This design was run with a modified .lib file in place of the original IHP SG13G2 PDK's. Gate delays, capacitances and power were changed (see the excerpt below), so these are not the results of the original IHP SG13G2. The PDK's .lef, .gds and wire RC files are unchanged.

==> src/rtl/single_port_ram_if.sv <==
// Bus bundle for the single-port RAM: one shared address, write enable,
// write data and the registered read data coming back.
interface single_port_ram_if #(
  parameter int data_width = 8,
  parameter int addr_width = 4
);

  logic                  we;
  logic [addr_width-1:0] addr;
  logic [data_width-1:0] data_in;
  logic [data_width-1:0] data_out;

  // Requester side: issues operations, observes read data.
  modport master (
    output we,
    output addr,
    output data_in,
    input  data_out
  );

  // Memory side: accepts operations, returns read data.
  modport slave (
    input  we,
    input  addr,
    input  data_in,
    output data_out
  );

endinterface

==> src/rtl/single_port_ram.sv <==
// Synchronous single-port RAM with a registered, write-first read port.
// The asynchronous reset clears the whole array and the output register,
// so locations never written since reset always read back as zero.
module single_port_ram #(
  parameter int data_width = 8,
  parameter int addr_width = 4
) (
  input  logic               clk,
  input  logic               rst,
  single_port_ram_if.slave   bus
);

  localparam int depth = 1 << addr_width;

  logic [data_width-1:0] mem_r [depth];
  logic [data_width-1:0] data_out_r;
  logic [data_width-1:0] next_out_s;

  // Select the value the output register loads: write data wins on a write.
  always_comb begin
    next_out_s = {data_width{1'b0}};
    if (bus.we) begin
      next_out_s = bus.data_in;
    end else begin
      next_out_s = mem_r[bus.addr];
    end
  end

  // Storage array: cleared by reset, written on enabled edges only.
  always_ff @(posedge clk or posedge rst) begin
    if (rst) begin
      for (int i = 0; i < depth; i++) begin
        mem_r[i[addr_width-1:0]] <= {data_width{1'b0}};
      end
    end else begin
      if (bus.we) begin
        mem_r[bus.addr] <= bus.data_in;
      end
    end
  end

  // Output register: reloaded on every non-reset edge, no hold.
  always_ff @(posedge clk or posedge rst) begin
    if (rst) begin
      data_out_r <= {data_width{1'b0}};
    end else begin
      data_out_r <= next_out_s;
    end
  end

  assign bus.data_out = data_out_r;

endmodule

==> src/flat_wrapper.sv <==
// flat-port wrapper written by rule: the top's interface ports become plain ports
module single_port_ram_flat 
#(
  parameter int data_width = 8,
  parameter int addr_width = 4
)
  (clk, rst, bus_we, bus_addr, bus_data_in, bus_data_out);
  single_port_ram_if #(.data_width(data_width), .addr_width(addr_width)) bus_i ();
  input  logic clk;
  input  logic rst;
  input wire logic [$bits(bus_i.we)-1:0] bus_we;
  input wire logic [$bits(bus_i.addr)-1:0] bus_addr;
  input wire logic [$bits(bus_i.data_in)-1:0] bus_data_in;
  output wire logic [$bits(bus_i.data_out)-1:0] bus_data_out;
  assign bus_i.we = bus_we;
  assign bus_i.addr = bus_addr;
  assign bus_i.data_in = bus_data_in;
  assign bus_data_out = bus_i.data_out;
  single_port_ram #(.data_width(data_width), .addr_width(addr_width)) u_core (.clk(clk), .rst(rst), .bus(bus_i));
endmodule
==> config.mk <==
export PLATFORM = ihp-sg13g2
export DESIGN_NAME = single_port_ram_flat
export DESIGN_NICKNAME = d
export VERILOG_FILES = /design/src/rtl/single_port_ram_if.sv /design/src/rtl/single_port_ram.sv /design/src/flat_wrapper.sv
export SDC_FILE = /design/constraint.sdc
export NUM_CORES = 1
export LEC_CHECK = 0
export ABC_AREA = 1
export CORE_UTILIZATION = 55
export CTS_CLUSTER_SIZE = 4
export DETAILED_ROUTE_END_ITERATION = 10
export DONT_BUFFER_PORTS = 1
export GPL_ROUTABILITY_DRIVEN = 0
export LIB_FILES = /design/modified/sg13g2_stdcell_typ_1p20V_25C.lib
export PLACE_DENSITY = 0.74
export SLEW_MARGIN = 0
export SYNTH_ARGS = -nofsm -noshare
export SYNTH_HDL_FRONTEND = slang
export SYNTH_SLANG_ARGS = --single-unit
==> constraint.sdc <==
create_clock -name clk -period 6.6 [get_ports clk]
set_clock_uncertainty 0.2 [all_clocks]
set_input_delay 0.66 -clock clk [delete_from_list [all_inputs] [get_ports clk]]
set_output_delay 0.66 -clock clk [all_outputs]
set_load 0.005 [all_outputs]
==> ihp-sg13g2_excerpts/config.mk <==
# Excerpt of ihp-sg13g2/config.mk
# A value set with ?= is a default, which the design's own settings replace.
export DONT_USE_CELLS += \
sg13g2_lgcp_1 \
sg13g2_sighold \
sg13g2_slgcp_1 \
sg13g2_dfrbp_2
export MIN_ROUTING_LAYER    ?= Metal2
export MAX_ROUTING_LAYER    ?= Metal5
==> ihp-sg13g2_excerpts/tech.lef <==
# Excerpt of ihp-sg13g2/lef/sg13g2_tech.lef
LAYER Metal2
  TYPE ROUTING ;
  DIRECTION VERTICAL ;
  PITCH 0.48 ;
  WIDTH 0.20 ;
END Metal2
LAYER Metal3
  TYPE ROUTING ;
  DIRECTION HORIZONTAL ;
  PITCH 0.42 ;
  WIDTH 0.20 ;
END Metal3
LAYER Metal4
  TYPE ROUTING ;
  DIRECTION VERTICAL ;
  PITCH 0.48 ;
  WIDTH 0.20 ;
END Metal4
LAYER Metal5
  TYPE ROUTING ;
  DIRECTION HORIZONTAL ;
  PITCH 0.42 ;
  WIDTH 0.20 ;
END Metal5
# Excerpt of ihp-sg13g2/lef/sg13g2_stdcell.lef
SITE CoreSite
  CLASS CORE ;
  SIZE 0.48 BY 3.78 ;
END CoreSite
==> ihp-sg13g2_excerpts/setRC.tcl <==
# Excerpt of ihp-sg13g2/setRC.tcl
# kohm/um and pF/um, for estimates until the routed wires are extracted.
set_layer_rc -layer Metal2 -resistance 2.53519E-03 -capacitance 1.69121E-04
set_layer_rc -layer Metal3 -resistance 1.54329E-03 -capacitance 1.82832E-04
set_layer_rc -layer Metal4 -resistance 6.31424E-04 -capacitance 1.66454E-04
set_layer_rc -layer Metal5 -resistance 6.84051E-04 -capacitance 8.57431E-05
set_wire_rc -signal -resistance 2.07259E-03 -capacitance 1.73072E-04
set_wire_rc -clock -resistance 2.48603E-03 -capacitance 1.44812E-04
==> ihp-sg13g2_excerpts/modified/cells.lib <==
/* modified .lib (not the original values) */
/* An excerpt, not the whole library; the values are the modified ones that the flow read. It holds,
   for a selection of cell families, the type with the most instances after synthesis (run 1). Some
   cells of the worst setup path after layout (run 1) are included. Delay tables are given for some
   arcs of that path, cut to the rows and columns near its slews and loads. The other tables are
   samples, cut to their first index points. Everything else is left out. */
/* /design/modified/sg13g2_stdcell_typ_1p20V_25C.lib (modified) */
library (sg13g2_stdcell_typ_1p20V_25C) {
  delay_model : table_lookup;
  capacitive_load_unit (1,pf);
  leakage_power_unit : "1pW";
  time_unit : "1ns";
  voltage_unit : "1V";
  nom_voltage : 1.2;
  power_lut_template (POWER_7x7ds1) {
    variable_1 : input_transition_time;
    variable_2 : total_output_net_capacitance;
  }
  lu_table_template (TIMING_DELAY_7x7ds1) {
    variable_1 : input_net_transition;
    variable_2 : total_output_net_capacitance;
  }
  power_lut_template (passive_POWER_7x1ds1) {
    variable_1 : input_transition_time;
  }
  cell (sg13g2_buf_1) {
    area : 7.2576;
    pin (X) {
      direction : "output";
      function : "A";
      timing () {
        related_pin : "A";
        timing_sense : positive_unate;
        timing_type : combinational;
        cell_rise (TIMING_DELAY_7x7ds1) {
          index_1 ("0.0966, 0.174, 0.3294, 0.6408");
          index_2 ("0.0234, 0.039, 0.0648");
          values ( \
            "0.249211, 0.322101, 0.442032", \
            "0.285201, 0.357953, 0.478086", \
            "0.338516, 0.411131, 0.530721", \
            "0.415843, 0.487835, 0.607274" \
          );
        }
      }
    }
    pin (A) {
      direction : "input";
      capacitance : 0.00239919;
    }
  }
  cell (sg13g2_buf_4) {
    area : 14.5152;
    cell_leakage_power : 253.015;
    pin (X) {
      direction : "output";
      function : "A";
    }
    pin (A) {
      direction : "input";
      capacitance : 0.00392428;
    }
  }
  cell (sg13g2_dfrbpq_1) {
    area : 48.9888;
    cell_leakage_power : 515.621;
    pin (Q) {
      direction : "output";
      function : "IQ";
      timing () {
        related_pin : "CLK";
        timing_sense : non_unate;
        timing_type : rising_edge;
        cell_rise (TIMING_DELAY_7x7ds1) {
          index_1 ("0.0186, 0.0966, 0.174");
          index_2 ("0.001, 0.0234, 0.039");
          values ( \
            "0.215711, 0.305747, 0.365523", \
            "0.267559, 0.358389, 0.418325", \
            "0.302982, 0.393645, 0.453566" \
          );
        }
      }
    }
    pin (CLK) {
      direction : "input";
      capacitance : 0.00299125;
      internal_power () {
        rise_power (passive_POWER_7x1ds1) {
          index_1 ("0.0186, 0.0966, 0.174");
          values ( \
            "0.0100526, 0.00970106, 0.00972508" \
          );
        }
      }
    }
    pin (D) {
      direction : "input";
      capacitance : 0.00153319;
    }
    pin (RESET_B) {
      direction : "input";
      capacitance : 0.00549359;
    }
    ff (IQ,IQN) {
      clear : "RESET_B'";
      clocked_on : "CLK";
      next_state : "D";
    }
  }
  cell (sg13g2_inv_1) {
    area : 5.4432;
    cell_leakage_power : 42.2121;
    pin (Y) {
      direction : "output";
      function : "!(A)";
      timing () {
        related_pin : "A";
        timing_sense : negative_unate;
        timing_type : combinational;
        cell_fall (TIMING_DELAY_7x7ds1) {
          index_1 ("0.0966, 0.174");
          index_2 ("0.001, 0.0234");
          values ( \
            "0.0480179, 0.142598", \
            "0.0609922, 0.183793" \
          );
        }
      }
    }
    pin (A) {
      direction : "input";
      capacitance : 0.0030395;
    }
  }
  cell (sg13g2_nand2_1) {
    area : 7.2576;
    cell_leakage_power : 53.6221;
    pin (Y) {
      direction : "output";
      function : "!(A*B)";
      internal_power () {
        related_pin : "B";
        rise_power (POWER_7x7ds1) {
          index_1 ("0.0186, 0.0966");
          index_2 ("0.001, 0.0234, 0.039");
          values ( \
            "0.00187979, 0.00202197, 0.00199818", \
            "0.00173278, 0.00189078, 0.00189579" \
          );
        }
      }
    }
    pin (A) {
      direction : "input";
      capacitance : 0.00303023;
    }
    pin (B) {
      direction : "input";
      capacitance : 0.00312703;
    }
  }
  cell (sg13g2_nand3_1) {
    area : 9.072;
    pin (Y) {
      direction : "output";
      function : "!(A*B*C)";
      timing () {
        related_pin : "A";
        timing_sense : negative_unate;
        timing_type : combinational;
        cell_fall (TIMING_DELAY_7x7ds1) {
          index_1 ("0.0186, 0.0966, 0.174");
          index_2 ("0.001, 0.0234");
          values ( \
            "0.0676516, 0.277574", \
            "0.106908, 0.334305", \
            "0.131875, 0.388587" \
          );
        }
      }
    }
    pin (A) {
      direction : "input";
      capacitance : 0.00302376;
    }
    pin (B) {
      direction : "input";
      capacitance : 0.00315996;
    }
    pin (C) {
      direction : "input";
      capacitance : 0.00312813;
    }
  }
  cell (sg13g2_nor2_2) {
    area : 10.8864;
    cell_leakage_power : 164.202;
    pin (Y) {
      direction : "output";
      function : "!(A+B)";
      timing () {
        related_pin : "A";
        timing_sense : negative_unate;
        timing_type : combinational;
        cell_rise (TIMING_DELAY_7x7ds1) {
          index_1 ("0.0186, 0.0966, 0.174");
          index_2 ("0.001, 0.0234");
          values ( \
            "0.0610616, 0.164615", \
            "0.0972286, 0.212192", \
            "0.115615, 0.249132" \
          );
        }
      }
    }
    pin (A) {
      direction : "input";
      capacitance : 0.00713808;
    }
    pin (B) {
      direction : "input";
      capacitance : 0.00689331;
    }
  }
  cell (sg13g2_o21ai_1) {
    area : 9.072;
    cell_leakage_power : 132.972;
    pin (Y) {
      direction : "output";
      function : "!((A1+A2)*B1)";
      timing () {
        related_pin : "A2";
        timing_sense : negative_unate;
        timing_type : combinational;
        cell_rise (TIMING_DELAY_7x7ds1) {
          index_1 ("0.0966, 0.174");
          index_2 ("0.001, 0.0234, 0.039");
          values ( \
            "0.0966871, 0.277191, 0.395688", \
            "0.119396, 0.315475, 0.434453" \
          );
        }
      }
      internal_power () {
        related_pin : "B1";
        rise_power (POWER_7x7ds1) {
          index_1 ("0.0186, 0.0966");
          index_2 ("0.001, 0.0234");
          values ( \
            "0.00157079, 0.00204713", \
            "0.00142854, 0.00182821" \
          );
        }
      }
    }
    pin (A1) {
      direction : "input";
      capacitance : 0.00337155;
    }
    pin (A2) {
      direction : "input";
      capacitance : 0.0033406;
    }
    pin (B1) {
      direction : "input";
      capacitance : 0.00320963;
    }
  }
}
(results with the modified .lib)
## Word-level counts from Yosys, hierarchy flattened

Index checks and enable logic that the tools add are counted.

| storage, ports and cells | value |
|---|---|
| output and inout bits | 8 |
| flip-flop bits (word level) | 136 |
| bits of input ports | 15 |
| word-level logic and storage cells | 28 |

| cells by class | value |
|---|---|
| bitwise logic cells | 1 |
| reductions and logical operators | 1 |
| multiplexer cells | 7 |
| order comparisons | 2 |

Operators with widths:

| operator | count |
|---|---|
| 128-bit bitwise mux | 1 |
| 8-bit binary-select mux with 4-bit select | 1 |
| 8-bit demux with 4-bit select | 1 |
| 8-bit 2-to-1 mux | 4 |
| 5-bit >= comparator (second input constant) | 1 |
| 5-bit by 1-bit less-than comparator with 1-bit output (second input constant) | 1 |
| 4-bit NOT with 5-bit output | 1 |
| 1-bit logical AND | 1 |

## Logic depth before layout (Yosys ltp)

Gate-level depths: netlist (run 1).

| depth | value |
|---|---|
| depth after elaboration | 6 |
| gate-level depth with buffers | 10 |
| mapped depth without buffers | 8 |

## Worst setup path after synthesis (run 1)

Ideal clock, no wire load.

| path | value |
|---|---|
| kind | input-to-reg |
| from | in bus_addr[1] |
| to | reg u_core.mem_r[49] (netlist name) |
| stages | 8 |
| arrival | 1.697 ns |
| path slack | 4.519 ns |
| library setup time | 0.184 ns |
| cells stage by stage | buf_16 > nor2_2 > nand2_2 > inv_4 > nand2_2 > buf_8 > nand2_2 > o21ai_1 |

| on the way | value |
|---|---|
| word-level cells in the longest chain between the ends | 6 |
| elaborated cells on any way between the ends | 7 |

Ends and longest elaborated chain:

| element | RTL line | source |
|---|---|---|
| from (decl) | flat_wrapper.sv:12 | `input wire logic [$bits(bus_i.addr)-1:0] bus_addr;` |
| 4-bit NOT with 5-bit output (implied by the code) (*) | single_port_ram.sv:37 | `mem_r[bus.addr] <= bus.data_in;` |
| 5-bit >= comparator (implied by the code) or 5-bit by 1-bit less-than comparator with 1-bit output (tied branches) | single_port_ram.sv:37 |  |
| 1-bit logical AND (implied by the code) | single_port_ram.sv:37 |  |
| 8-bit 2-to-1 mux (implied by the code) | single_port_ram.sv:37 |  |
| 8-bit demux with 4-bit select (*) | single_port_ram.sv:37 |  |
| 128-bit bitwise mux (*) | single_port_ram.sv:37 |  |
| to (signal, indexed assignment) | single_port_ram.sv:33 | `mem_r[i[addr_width-1:0]] <= {data_width{1'b0}};` |
| to (signal, indexed assignment) | single_port_ram.sv:37 |  |
| to (decl) | single_port_ram.sv:15 | `logic [data_width-1:0] mem_r [depth];` |

Every way passes the cells marked *; elsewhere a longest branch is shown, timed or not.
A chain may end at the register's enable or synchronous reset.

## Worst setup path after layout (run 1)

| path | value |
|---|---|
| from | in bus_addr[0] |
| to | reg u_core.data_out_r[5] (netlist: u_core.bus.data_out[5]) |

| on the way | value |
|---|---|
| word-level cells in the longest chain between the ends | 5 |

Ends and longest elaborated chain:

| element | RTL line | source |
|---|---|---|
| 4-bit NOT with 5-bit output (implied by the code) | single_port_ram.sv:25 | `next_out_s = mem_r[bus.addr];` |
| 8-bit binary-select mux with 4-bit select | single_port_ram.sv:25 |  |
| 8-bit 2-to-1 mux (implied by the code) (2 in series) | single_port_ram.sv:25 |  |
| 8-bit 2-to-1 mux | single_port_ram.sv:22 | `if (bus.we) begin` |
| via u_core.next_out_s[5] | single_port_ram.sv:17 | `logic [data_width-1:0] next_out_s;` |
| to (signal assigned) | single_port_ram.sv:45 | `data_out_r <= {data_width{1'b0}};` |
| to (signal assigned) | single_port_ram.sv:47 | `data_out_r <= next_out_s;` |
| to (decl) | single_port_ram.sv:16 | `logic [data_width-1:0] data_out_r;` |

The timed path passes the listed nets, and every way through them passes these cells. The select of a mux whose other input is x is not followed.

## Cells and area after synthesis (run 1), for the excerpt's cell types

Cells by type:

| library cell | count | area (um^2) |
|---|---|---|
| o21ai_1 | 232 | 2,104.7 |
| nand2_1 | 173 | 1,255.6 |
| dfrbpq_1 | 136 | 6,662.5 |
| inv_1 | 83 | 451.8 |
| nand3_1 | 40 | 362.9 |
| buf_4 | 14 | 203.2 |
| buf_1 | 13 | 94.3 |
| nor2_2 | 3 | 32.7 |
| types not in the excerpt (9) | 55 | 664.1 |
| all cells | 749 | 11,831.7 |

## Worst setup path after layout (run 1), arc by arc

Loads are pin plus wire capacitance. Wire resistance can move a delay away from a plain table lookup.

| start of the path | value |
|---|---|
| kind | input-to-reg |
| input arrival | 0.6600 ns |

Arcs:

| library cell | timing arc | edge in and out | input wire delay (ns) | slew at the input (ns) | output load (pF) | arc delay (ns) |
|---|---|---|---|---|---|---|
| inv_2 | A to Y | rise to fall | 0.0084 | 0.0167 | 0.0359 | 0.0698 |
| nand2_2 | B to Y | fall to rise | 0.0004 | 0.0710 | 0.0341 | 0.1498 |
| buf_1 | A to X | rise to rise | 0.0001 | 0.1347 | 0.0601 | 0.4369 |
| buf_1 | A to X | rise to rise | 0.0020 | 0.4158 | 0.0437 | 0.4536 |
| buf_1 | A to X | rise to rise | 0.0002 | 0.3075 | 0.0403 | 0.4092 |
| o21ai_1 | A2 to Y | rise to fall | 0.0006 | 0.2839 | 0.0046 | 0.1198 |
| o21ai_1 | A1 to Y | fall to rise | 0.0000 | 0.0747 | 0.0039 | 0.1188 |
| nand3_1 | A to Y | rise to fall | 0.0000 | 0.1039 | 0.0067 | 0.1679 |
| o21ai_1 | A2 to Y | fall to rise | 0.0001 | 0.1689 | 0.0041 | 0.1449 |
| inv_1 | A to Y | rise to fall | 0.0000 | 0.1075 | 0.0030 | 0.0588 |

| at the end point | value |
|---|---|
| arrival | 2.8013 ns |
| required time | 6.9316 ns |
| path slack | 4.1303 ns |

(results with the modified .lib)
==> results of run 1 <==
==> state kept, by name, summed over array words and instances, names as in the netlist <==
name,count
u_core.mem_r,128
u_core.bus.data_out,8
==> final timing paths <==
check,startpoint,to,slack [ps],cells past startpoint
min in group asynchronous,rst,u_core.mem_r[118]$_DFFE_PP0P_,130,1
setup reg to reg,u_core.mem_r[98]$_DFFE_PP0P_,u_core.bus.data_out[2]$_DFF_PP0_,5100,6
hold reg to reg,u_core.mem_r[45]$_DFFE_PP0P_,u_core.mem_r[45]$_DFFE_PP0P_,220,2
hold / removal,bus_data_in[3],u_core.mem_r[3]$_DFFE_PP0P_,40,2
max in group asynchronous,rst,u_core.mem_r[74]$_DFFE_PP0P_,4320,5
setup / recovery,bus_addr[0],u_core.bus.data_out[5]$_DFF_PP0_,4130,10
==> routing by layer <==
metal | track usage [%] | vias up | part of all wire (%)
Metal5 | 0 | - | 0.18
Metal4 | 0.503 | 4 | 6.2
Metal3 | 15.5 | 262 | 44
Metal2 | 25.5 | 2684 | 50
Metal1 | - | 2737 | -
==> worst max-delay path: cells and delay by family <==
family / cells / cell delay (ps)
AO/OA/AOI/OAI: 3 / 380
buffers and inverters: 5 / 1430
AND/OR/NAND/NOR: 2 / 320
==> metrics by stage <==
step / utilization, % / std cells / hold WS [ps] / instance area [um^2] / total power (W)
after CTS: 64.0 / 848 / 19.2 / 13500 / 0.00242
after global routing: 64.0 / 848 / 10.0 / 13500 / 0.00250
after detailed placement: 56.5 / 789 / 202 / 11900 / 0.00146
final: 64.0 / 848 / 36.3 / 13500 / 0.00242
after global placement: 56.5 / 789 / 198 / 11900 / 0.00144
after floorplan: - / 749 / 182 / 11800 / 0.00140
==> synth_stat cells <==
master    number
buf_2         14
buf_8          5
buf_16         1
inv_8          1
buf_1         13
buf_4         14
nand3_1       40
nor2_1         1
nand2_2       26
inv_4          1
nor2b_2        2
o21ai_1      232
dfrbpq_1     136
inv_2          4
nand2_1      173
nor2_2         3
inv_1         83
==> what timing repair did <==
item | in CTS | in global routing
gates resized for setup | 0 | 0
hold buffers | 2 | 0
endpoints found under the hold margin | 11 | 0
==> area by class of cell <==
cell class,instances,share of cell area (%)
Sequential cell,136,49.5
Timing Repair Buffer,89,4.94
Inverter,89,3.79
Clock inverter,8,0.324
Clock buffer,49,11.2
Multi-Input combinational cell,477,30.3
==> power groups by stage <==
stage / registers [W] / clock network, W / logic [W]
floorplan: 0.00126 / 0 / 0.000141
global placement: 0.00127 / 0 / 0.000175
detailed placement: 0.00127 / 0 / 0.000184
CTS: 0.00126 / 0.000972 / 0.000187
global route: 0.00127 / 0.00101 / 0.000217
finish: 0.00126 / 0.000970 / 0.000190
==> logic make-up (layout without fill, tap and decap cells) <==
group                  Yosys count  after routing  share of synthesized area [%]
buffers and inverters          136            235                           9.28
AOI/OAI and AO/OA              232            232                           17.8
DFF                            136            136                           56.3
and+or+nand+nor                245            245                           16.6
==> results.sh, run 1 <==
export IMPL_maxCapViolCount=0
export IMPL_internal_power_w=0.00192
export IMPL_via_per_inst=6.71
export IMPL_grt_use_total_pct=10.1
export IMPL_via_count=5687
export IMPL_wl_per_cell_um=28.6
export IMPL_netlist_top_cells_area="dfrbpq_1, o21ai_1, nand2_1, inv_1, nand3_1"
export IMPL_start_kind="primary input"
export IMPL_die_height_um=182
export IMPL_layout_commonest_cell="o21ai_1"
export IMPL_status="complete, but fails checks"
export IMPL_crit_chain="inv_2, nand2_2, buf_1, buf_1, buf_1, o21ai_1, o21ai_1, nand3_1, o21ai_1, inv_1"
export IMPL_final_antenna_net_count=0
export IMPL_regArea_mm2=0.00666
export IMPL_p_comb_share_pct=7.8
export IMPL_ioPinCount=23
export IMPL_share_clk_of_total_power_pct=40.1
export IMPL_setup_ws_ps=4130
export IMPL_post_cts_setup_buffers=0
export IMPL_critPathCaptureType="flip-flop"
export IMPL_antenna_cells=0
export IMPL_critPathMaxStageDelay_ps=450
export IMPL_drc=0
export IMPL_grt_max_degree=30
export IMPL_clockBufferDepth=3
export IMPL_power_frac_seq_pct=52.1
export IMPL_cp_max_fo=29
export IMPL_setup_tns_final_ps=0
export IMPL_hold_viol=0
export IMPL_taps=0
export IMPL_switching_power_w=0.000501
export IMPL_area_growth_pct=13.7
export IMPL_num_rows=38
export IMPL_htreeDepth=5
export IMPL_cp_required_ps=6930
export IMPL_fmax_mhz=405
export IMPL_fin_crit_sh_pct=37.4
export IMPL_nets=857
export IMPL_ys_warn_count=1
export IMPL_die_w_um=182
export IMPL_cts_sinks=136
export IMPL_grt_first_pass_wirelength_um=38200
export IMPL_clkLatencyLatePin_ps=700
export IMPL_synth_distinct_cells=17
export IMPL_hpwlAfterDp_um=17500
export IMPL_core_area_mm2=0.0210
export IMPL_power_leakage_nw=391
export IMPL_multi_input_area_mm2=0.00407
export IMPL_period_needed_ps=2470
export IMPL_cts_root_buffer="buf_8"
export IMPL_drt_wl_total_um=24300
export IMPL_peakVddDrop_mv=3.07
export IMPL_netlist_area_mm2=0.0118
export IMPL_cts_tree="done"
export IMPL_drt_metal2_wl_um=12200
export IMPL_wl_metal4_um=1490
export IMPL_final_cell_mix="o21ai_1, nand2_1, dfrbpq_1"
export IMPL_finalSetupViolCount=0
export IMPL_drv_fanout=1
export IMPL_grt_antenna_before_repair=0
export IMPL_dieArea_mm2=0.0330
export IMPL_synthesis_nets=764
export IMPL_n_fill_cell=1021
export IMPL_ys_seq_elements=136
export IMPL_pre_cts_slack_ps=3520
export IMPL_drtIter0Drc=480
export IMPL_route_metal3_wl_um=10600
export IMPL_hp_class="primary input to flip-flop"
export IMPL_violations="max-fanout violations"
export IMPL_layout_drive_gt1_share_pct=10.1
export IMPL_synth_top_area_cell="dfrbpq_1"
export IMPL_numCtsBuffers=49
export IMPL_ys_seq_area_share_pct=56.3
export IMPL_worstSetupPathType="primary input to flip-flop"
export IMPL_io_buffers=0
export IMPL_powerDensity_mw_per_mm2=180
export IMPL_gr_total_overflow=0
export IMPL_tightestPinTransition_ps=523
export IMPL_grt_setup_unrepaired="false"
export IMPL_first_global_vias=5604
export IMPL_initial_core_util_pct=56.3
export IMPL_synth_top_cell_area_share_pct=56.3
export IMPL_cts_reportedPaths_clkPinSlew_ps=50
export IMPL_arrival_ps=2800
export IMPL_syn_inst=749
export IMPL_swShare_pct=20.7
export IMPL_firstDrtPassIters=5
export IMPL_syn_avg_cell_area_um2=15.8
export IMPL_critPathSlowestCell="buf_1"
export IMPL_max_slew_margin_rel_pct=79.1
export IMPL_drv_slew=0
Note: power is estimated with default switching activity, not from simulation.
==> run 2: changes to the inputs <==
--- a/config.mk
+++ b/config.mk
@@ -5,14 +5,14 @@
 export SDC_FILE = /design/constraint.sdc
 export NUM_CORES = 1
 export LEC_CHECK = 0
-export ABC_AREA = 1
+export ABC_AREA = 0
 export CORE_UTILIZATION = 55
 export CTS_CLUSTER_SIZE = 4
 export DETAILED_ROUTE_END_ITERATION = 10
 export DONT_BUFFER_PORTS = 1
 export GPL_ROUTABILITY_DRIVEN = 0
 export LIB_FILES = /design/modified/sg13g2_stdcell_typ_1p20V_25C.lib
-export PLACE_DENSITY = 0.74
+export PLACE_DENSITY = 0.77
 export SLEW_MARGIN = 0
 export SYNTH_ARGS = -nofsm -noshare
 export SYNTH_HDL_FRONTEND = slang
==> constraint.sdc (replaced) <==
create_clock -name clk -period 2.14 [get_ports clk]
set_clock_uncertainty 0.2 [all_clocks]
set_input_delay 0.214 -clock clk [delete_from_list [all_inputs] [get_ports clk]]
set_output_delay 0.214 -clock clk [all_outputs]
set_load 0.005 [all_outputs]
(results with the modified .lib)
==> results.sh, run 2 <==
export IMPL_status="complete, but fails checks"
export IMPL_violations="negative hold slack, max-fanout violations"
export IMPL_grt_antenna_before_repair=0
export IMPL_arrival_ps=2310
export IMPL_nets=594
export IMPL_powerDensity_mw_per_mm2=549
export IMPL_taps=0
export IMPL_setup_tns_final_ps=0
export IMPL_final_antenna_net_count=0
export IMPL_clockBufferDepth=3
export IMPL_maxCapViolCount=0
export IMPL_fin_crit_sh_pct=96.1
export IMPL_initial_core_util_pct=55.9
export IMPL_cp_required_ps=2390
export IMPL_firstDrtPassIters=4
export IMPL_num_rows=38
export IMPL_via_per_inst=7.13
export IMPL_critPathCaptureType="flip-flop"
export IMPL_wl_per_cell_um=37.7
export IMPL_largest_register="u_core.mem_r"
export IMPL_regArea_mm2=0.00666
export IMPL_first_global_vias=4413
export IMPL_dieArea_mm2=0.0327
export IMPL_swShare_pct=18.9
export IMPL_crit_family="buffers and inverters"
export IMPL_drtIter0Drc=253
export IMPL_cts_reportedPaths_clkPinSlew_ps=40
export IMPL_cts_tree="done"
export IMPL_reg2reg_slack_ps=110
export IMPL_cpMostUsedCell="buf_1"
export IMPL_synth_top_area_cell="dfrbpq_1"
export IMPL_hpwlAfterDp_um=12700
export IMPL_drv_slew=0
export IMPL_peakVddDrop_mv=9.85
export IMPL_largest_register_ffs=128
export IMPL_io_buffers=0
export IMPL_gr_total_overflow=0
export IMPL_tightestPinTransition_ps=528
export IMPL_yosys_top_cells_count="mux2_1, dfrbpq_1, mux4_1, buf_1, nand2_1"
export IMPL_grt_first_pass_wirelength_um=33000
export IMPL_cp_max_fo=18
export IMPL_synthesis_nets=464
export IMPL_ys_seq_elements=136
export IMPL_synth_flop_cell="dfrbpq_1"
export IMPL_grt_setup_unrepaired="false"
export IMPL_cts_root_buffer="buf_8"
export IMPL_post_route_util_pct=67.9
export IMPL_grt_use_total_pct=8.86
export IMPL_final_cell_mix="mux2_1, dfrbpq_1, dlygate4sd3_1"
export IMPL_netlist_area_mm2=0.0117
export IMPL_ys_warn_count=1
export IMPL_path_buf_inv=3
export IMPL_critPathMaxStageDelay_ps=620
export IMPL_area_growth_pct=21.4
export IMPL_die_height_um=181
export IMPL_cts_sinks=136
export IMPL_synth_distinct_cells=29
export IMPL_n_fill_cell=807
export IMPL_share_clk_of_total_power_pct=38.6
export IMPL_die_w_um=181
export IMPL_max_slew_margin_rel_pct=78.9
export IMPL_clkLatencyLatePin_ps=690
export IMPL_route_metal3_wl_um=9830
export IMPL_syn_avg_cell_area_um2=26.0
export IMPL_ioPinCount=23
export IMPL_numCtsBuffers=49
export IMPL_ys_seq_area_share_pct=57.0
export IMPL_finalSetupViolCount=0
export IMPL_synth_top_cell_area_share_pct=57.0
export IMPL_drt_wl_total_um=22500
export IMPL_start_kind="primary input"
export IMPL_power_leakage_nw=393
export IMPL_multi_input_area_mm2=0.00446
export IMPL_crit_chain="dlygate4sd3_1, buf_1, buf_1, nor4_1, a22oi_1"
export IMPL_wl_metal4_um=1010
export IMPL_netlist_top_cells_area="dfrbpq_1, mux2_1, mux4_1, buf_1, buf_8"
export IMPL_syn_inst=449
export IMPL_hp_class="primary input to flip-flop"
export IMPL_holdWs_ps=-305
export IMPL_drc=0
export IMPL_layout_commonest_cell="mux2_1"
export IMPL_hold_viol=5
export IMPL_drt_metal2_wl_um=11600
export IMPL_critPathSlowestCell="dlygate4sd3_1"
export IMPL_period_needed_ps=2060
export IMPL_switching_power_w=0.00147
export IMPL_worstSetupPathType="primary input to flip-flop"
export IMPL_p_comb_share_pct=10.3
export IMPL_drv_fanout=1
export IMPL_synth_most_common_cell="mux2_1"
export IMPL_internal_power_w=0.00632
export IMPL_fmax_mhz=486
export IMPL_layout_drive_gt1_share_pct=15.4
export IMPL_power_frac_seq_pct=51.1
export IMPL_core_area_mm2=0.0209
export IMPL_htreeDepth=5
export IMPL_grt_max_degree=44
export IMPL_via_count=4255
[run 2: final cells by class]
class | instances | share of cell area, %
Sequential cell | 136 | 47.0
Timing Repair Buffer | 121 | 9.94
Inverter | 6 | 0.269
Clock buffer | 49 | 10.6
Clock inverter | 8 | 0.307
Antenna cell | 12 | 0.461
Multi-Input combinational cell | 265 | 31.4
[run 2: power groups by stage]
| stage | Combinational [W] | Sequential (W) | Clock (W) |
|---|---|---|---|
| after detailed placement | 0.000628 | 0.00401 | 0 |
| after global placement | 0.000614 | 0.00400 | 0 |
| after global routing | 0.000860 | 0.00402 | 0.00313 |
| final | 0.000806 | 0.00398 | 0.00300 |
| after CTS | 0.000779 | 0.00398 | 0.00300 |
| after floorplan | 0.000602 | 0.00393 | 0 |
[run 2: kinds of logic (layout without fill, tap and decap cells)]
family	after synthesis	in the layout	share of synthesized area [%]
muxes	161	161	28.9
DFF	136	136	57.0
and+or+nand+nor	75	75	6.49
buffers and inverters	48	184	5.05
AOI/OAI and AO/OA	29	29	2.50
other	0	12	0
[run 2: worst reg2reg max path, stage delays in order (launching register included)]
cell	delay [ps]
dfrbpq_1	270
mux4_1	220
mux2_1	140
nand2_1	80
dlygate4sd3_1	630
nand4_1	170
mux2_1	160
[run 2: per-layer routing]
metal / vias up / global-route usage (%) / part of all wire [%]
Metal2: 2092 / 22.5 / 52
Metal3: 115 / 13.6 / 44
Metal1: 2046 / - / -
Metal5: - / 0 / 0.027
Metal4: 2 / 0.424 / 4.5
[run 2: timing repair]
item                                   4_1_cts  5_1_grt
setup buffers                                0        2
hold buffers                                54        2
setup endpoints to repair                    0        4
endpoints found under the hold margin      168        5
resized for setup                            0        9
[run 2: worst paths after layout]
path,start,to,depth (start not counted)
setup reg to reg,u_core.mem_r[16]$_DFFE_PP0P_,u_core.bus.data_out[0]$_DFF_PP0_,6
max in group asynchronous,rst,u_core.mem_r[82]$_DFFE_PP0P_,4
hold reg to reg,u_core.mem_r[87]$_DFFE_PP0P_,u_core.mem_r[87]$_DFFE_PP0P_,1
min in group asynchronous,rst,u_core.mem_r[76]$_DFFE_PP0P_,3
hold / removal,bus_addr[3],u_core.bus.data_out[6]$_DFF_PP0_,3
setup / recovery,bus_we,u_core.bus.data_out[7]$_DFF_PP0_,5
[run 2: through the flow]
step | power [W] | area (um^2) | setup slack, ps | hold slack [ps] | cells
3_3_place_gp | 0.00461 | 11500 | 302 | 171 | 454
3_5_place_dp | 0.00464 | 11500 | 249 | 169 | 454
5_1_grt | 0.00801 | 14100 | 23.5 | -266 | 585
2_1_floorplan | 0.00453 | 11700 | 398 | 171 | 449
4_1_cts | 0.00776 | 13900 | 22.2 | -150 | 565
6_report | 0.00779 | 14200 | 84.1 | -305 | 597
==> run 3: changes to the inputs <==
--- a/config.mk
+++ b/config.mk
@@ -6,13 +6,13 @@
 export NUM_CORES = 1
 export LEC_CHECK = 0
 export ABC_AREA = 0
+export BUFFER_PORTS_ARGS = -buffer_cell sg13g2_buf_4
 export CORE_UTILIZATION = 55
 export CTS_CLUSTER_SIZE = 4
 export DETAILED_ROUTE_END_ITERATION = 10
-export DONT_BUFFER_PORTS = 1
 export GPL_ROUTABILITY_DRIVEN = 0
 export LIB_FILES = /design/modified/sg13g2_stdcell_typ_1p20V_25C.lib
-export PLACE_DENSITY = 0.77
+export PLACE_DENSITY = 0.78
 export SLEW_MARGIN = 0
 export SYNTH_ARGS = -nofsm -noshare
 export SYNTH_HDL_FRONTEND = slang
(results with the modified .lib)
==> results.sh, run 3 (synthesis results as in run 2) <==
export IMPL_setup_tns_final_ps=0
export IMPL_taps=0
export IMPL_layout_drive_gt1_share_pct=20.5
export IMPL_p_comb_share_pct=10.1
export IMPL_switching_power_w=0.00145
export IMPL_drv_fanout=1
export IMPL_critPathMaxStageDelay_ps=630
export IMPL_critPathCaptureType="flip-flop"
export IMPL_final_cell_mix="mux2_1, dfrbpq_1, buf_1"
export IMPL_largest_register_ffs=128
export IMPL_hpwlAfterDp_um=14300
export IMPL_drtIter0Drc=211
export IMPL_crit_chain="dlygate4sd3_1, buf_4, buf_1, nor2_1, nor2b_1, buf_1, mux2_1"
export IMPL_largest_register="u_core.mem_r"
export IMPL_share_clk_of_total_power_pct=38.6
export IMPL_power_leakage_nw=389
export IMPL_first_global_vias=4463
export IMPL_power_frac_seq_pct=51.3
export IMPL_via_count=4135
export IMPL_cp_max_fo=8
export IMPL_n_fill_cell=872
export IMPL_peakVddDrop_mv=20.1
export IMPL_arrival_ps=2380
export IMPL_tightestPinTransition_ps=522
export IMPL_cts_sinks=136
export IMPL_drt_metal2_wl_um=10900
export IMPL_cpMostUsedCell="buf_1"
export IMPL_drv_slew=0
export IMPL_area_growth_pct=20.7
export IMPL_hold_viol=0
export IMPL_initial_core_util_pct=55.9
export IMPL_cp_required_ps=2460
export IMPL_worstSetupPathType="primary input to flip-flop"
export IMPL_start_kind="primary input"
export IMPL_wl_metal4_um=625
export IMPL_antenna_cells=0
export IMPL_numCtsBuffers=49
export IMPL_dieArea_mm2=0.0327
export IMPL_drt_wl_total_um=20500
export IMPL_clkLatencyLatePin_ps=690
export IMPL_status="complete, but fails checks"
export IMPL_holdWs_ps=86.8
export IMPL_grt_first_pass_wirelength_um=32000
export IMPL_maxCapViolCount=0
export IMPL_nets=595
export IMPL_htreeDepth=5
export IMPL_grt_max_degree=17
export IMPL_num_rows=38
export IMPL_path_buf_inv=4
export IMPL_fmax_mhz=485
export IMPL_drc=0
export IMPL_ioPinCount=23
export IMPL_violations="max-fanout violations"
export IMPL_final_antenna_net_count=0
export IMPL_period_needed_ps=2060
export IMPL_critPathSlowestCell="dlygate4sd3_1"
export IMPL_crit_family="buffers and inverters"
export IMPL_core_area_mm2=0.0209
export IMPL_clockBufferDepth=3
export IMPL_cts_reportedPaths_clkPinSlew_ps=40
export IMPL_hp_class="primary input to flip-flop"
export IMPL_die_w_um=181
export IMPL_firstDrtPassIters=4
export IMPL_fin_crit_sh_pct=96.4
export IMPL_grt_antenna_before_repair=0
export IMPL_grt_use_total_pct=8.57
export IMPL_finalSetupViolCount=0
export IMPL_swShare_pct=18.8
export IMPL_gr_total_overflow=0
export IMPL_via_per_inst=7.06
export IMPL_route_metal3_wl_um=8940
export IMPL_grt_setup_unrepaired="false"
export IMPL_io_buffers=22
export IMPL_internal_power_w=0.00629
export IMPL_cts_tree="done"
export IMPL_cts_root_buffer="buf_8"
export IMPL_wl_per_cell_um=35.0
export IMPL_layout_commonest_cell="mux2_1"
export IMPL_max_slew_margin_rel_pct=79.2
export IMPL_powerDensity_mw_per_mm2=549
export IMPL_die_height_um=181
[run 3: cell types whose count changed in the layout (fill, tap and decap cells not counted), moves of 2 or more]
cell,delta
buf_8,+13
antennanp,-12
a21oi_2,-2
buf_1,+12
buf_2,-4
dlygate4sd3_1,-40
buf_4,+21
a21oi_1,+2
[run 3: power by group through the flow]
| stage | clock network (W) | logic [W] | registers [W] |
|---|---|---|---|
| after floorplan | 0 | 0.000602 | 0.00393 |
| after global placement | 0 | 0.000732 | 0.00398 |
| after detailed placement | 0 | 0.000753 | 0.00401 |
| after CTS | 0.00300 | 0.000782 | 0.00397 |
| after global routing | 0.00312 | 0.000849 | 0.00401 |
| final | 0.00299 | 0.000784 | 0.00397 |
[run 3: layer usage]
metal   vias up  share of wire [%]  track usage, %
Metal1     2032                  -               -
Metal2     2009                 53            21.9
Metal4        2                3.0          0.0410
Metal3       92                 44            13.3
Metal5        -               0.15               0
[run 3: cell type report]
cell class | instances | area, um^2 | area share, %
Clock buffer | 49 | 1500 | 10.7
Clock inverter | 8 | 43.5 | 0.309
Inverter | 6 | 38.1 | 0.270
Multi-Input combinational cell | 265 | 4450 | 31.6
Sequential cell | 136 | 6660 | 47.2
Timing Repair Buffer | 122 | 1400 | 9.95
[run 3: path summary, 6_finish.rpt]
path                                                from                                to  slack [ps]  cells after the start
max                                          bus_addr[3]     u_core.mem_r[101]$_DFFE_PP0P_          80                      7
min reg2reg                u_core.mem_r[102]$_DFFE_PP0P_     u_core.mem_r[102]$_DFFE_PP0P_         210                      1
min                                          bus_addr[2]  u_core.bus.data_out[6]$_DFF_PP0_          90                      5
min in group asynchronous                            rst      u_core.mem_r[90]$_DFFE_PP0P_         340                      3
max in group asynchronous                            rst      u_core.mem_r[51]$_DFFE_PP0P_         670                      5
max reg2reg                 u_core.mem_r[79]$_DFFE_PP0P_  u_core.bus.data_out[7]$_DFF_PP0_         670                      4
[run 3: what timing repair did]
action,CTS,global route
endpoints found under the setup margin,0,19
gates resized for setup,0,6
hold endpoints to repair,155,0
setup buffers,0,1
hold buffers,12,0
[run 3: metrics by stage]
stage,cell area [um^2],worst slack (ps),total power (W),util (%),cells
final,14100,77.2,0.00774,67.5,586
after global routing,14100,1.57,0.00798,67.5,586
after CTS,14100,62.7,0.00775,67.3,585
after detailed placement,12300,6.73,0.00476,58.9,516
after global placement,12300,55.3,0.00471,58.9,516
after floorplan,11700,398,0.00453,-,449
[run 3: tightest hold or removal path, delay by kind of cell]
family / cells / cell delay (ps)
buffers and inverters: 2 / 310
muxes: 1 / 150
and+or+nand+nor: 2 / 240
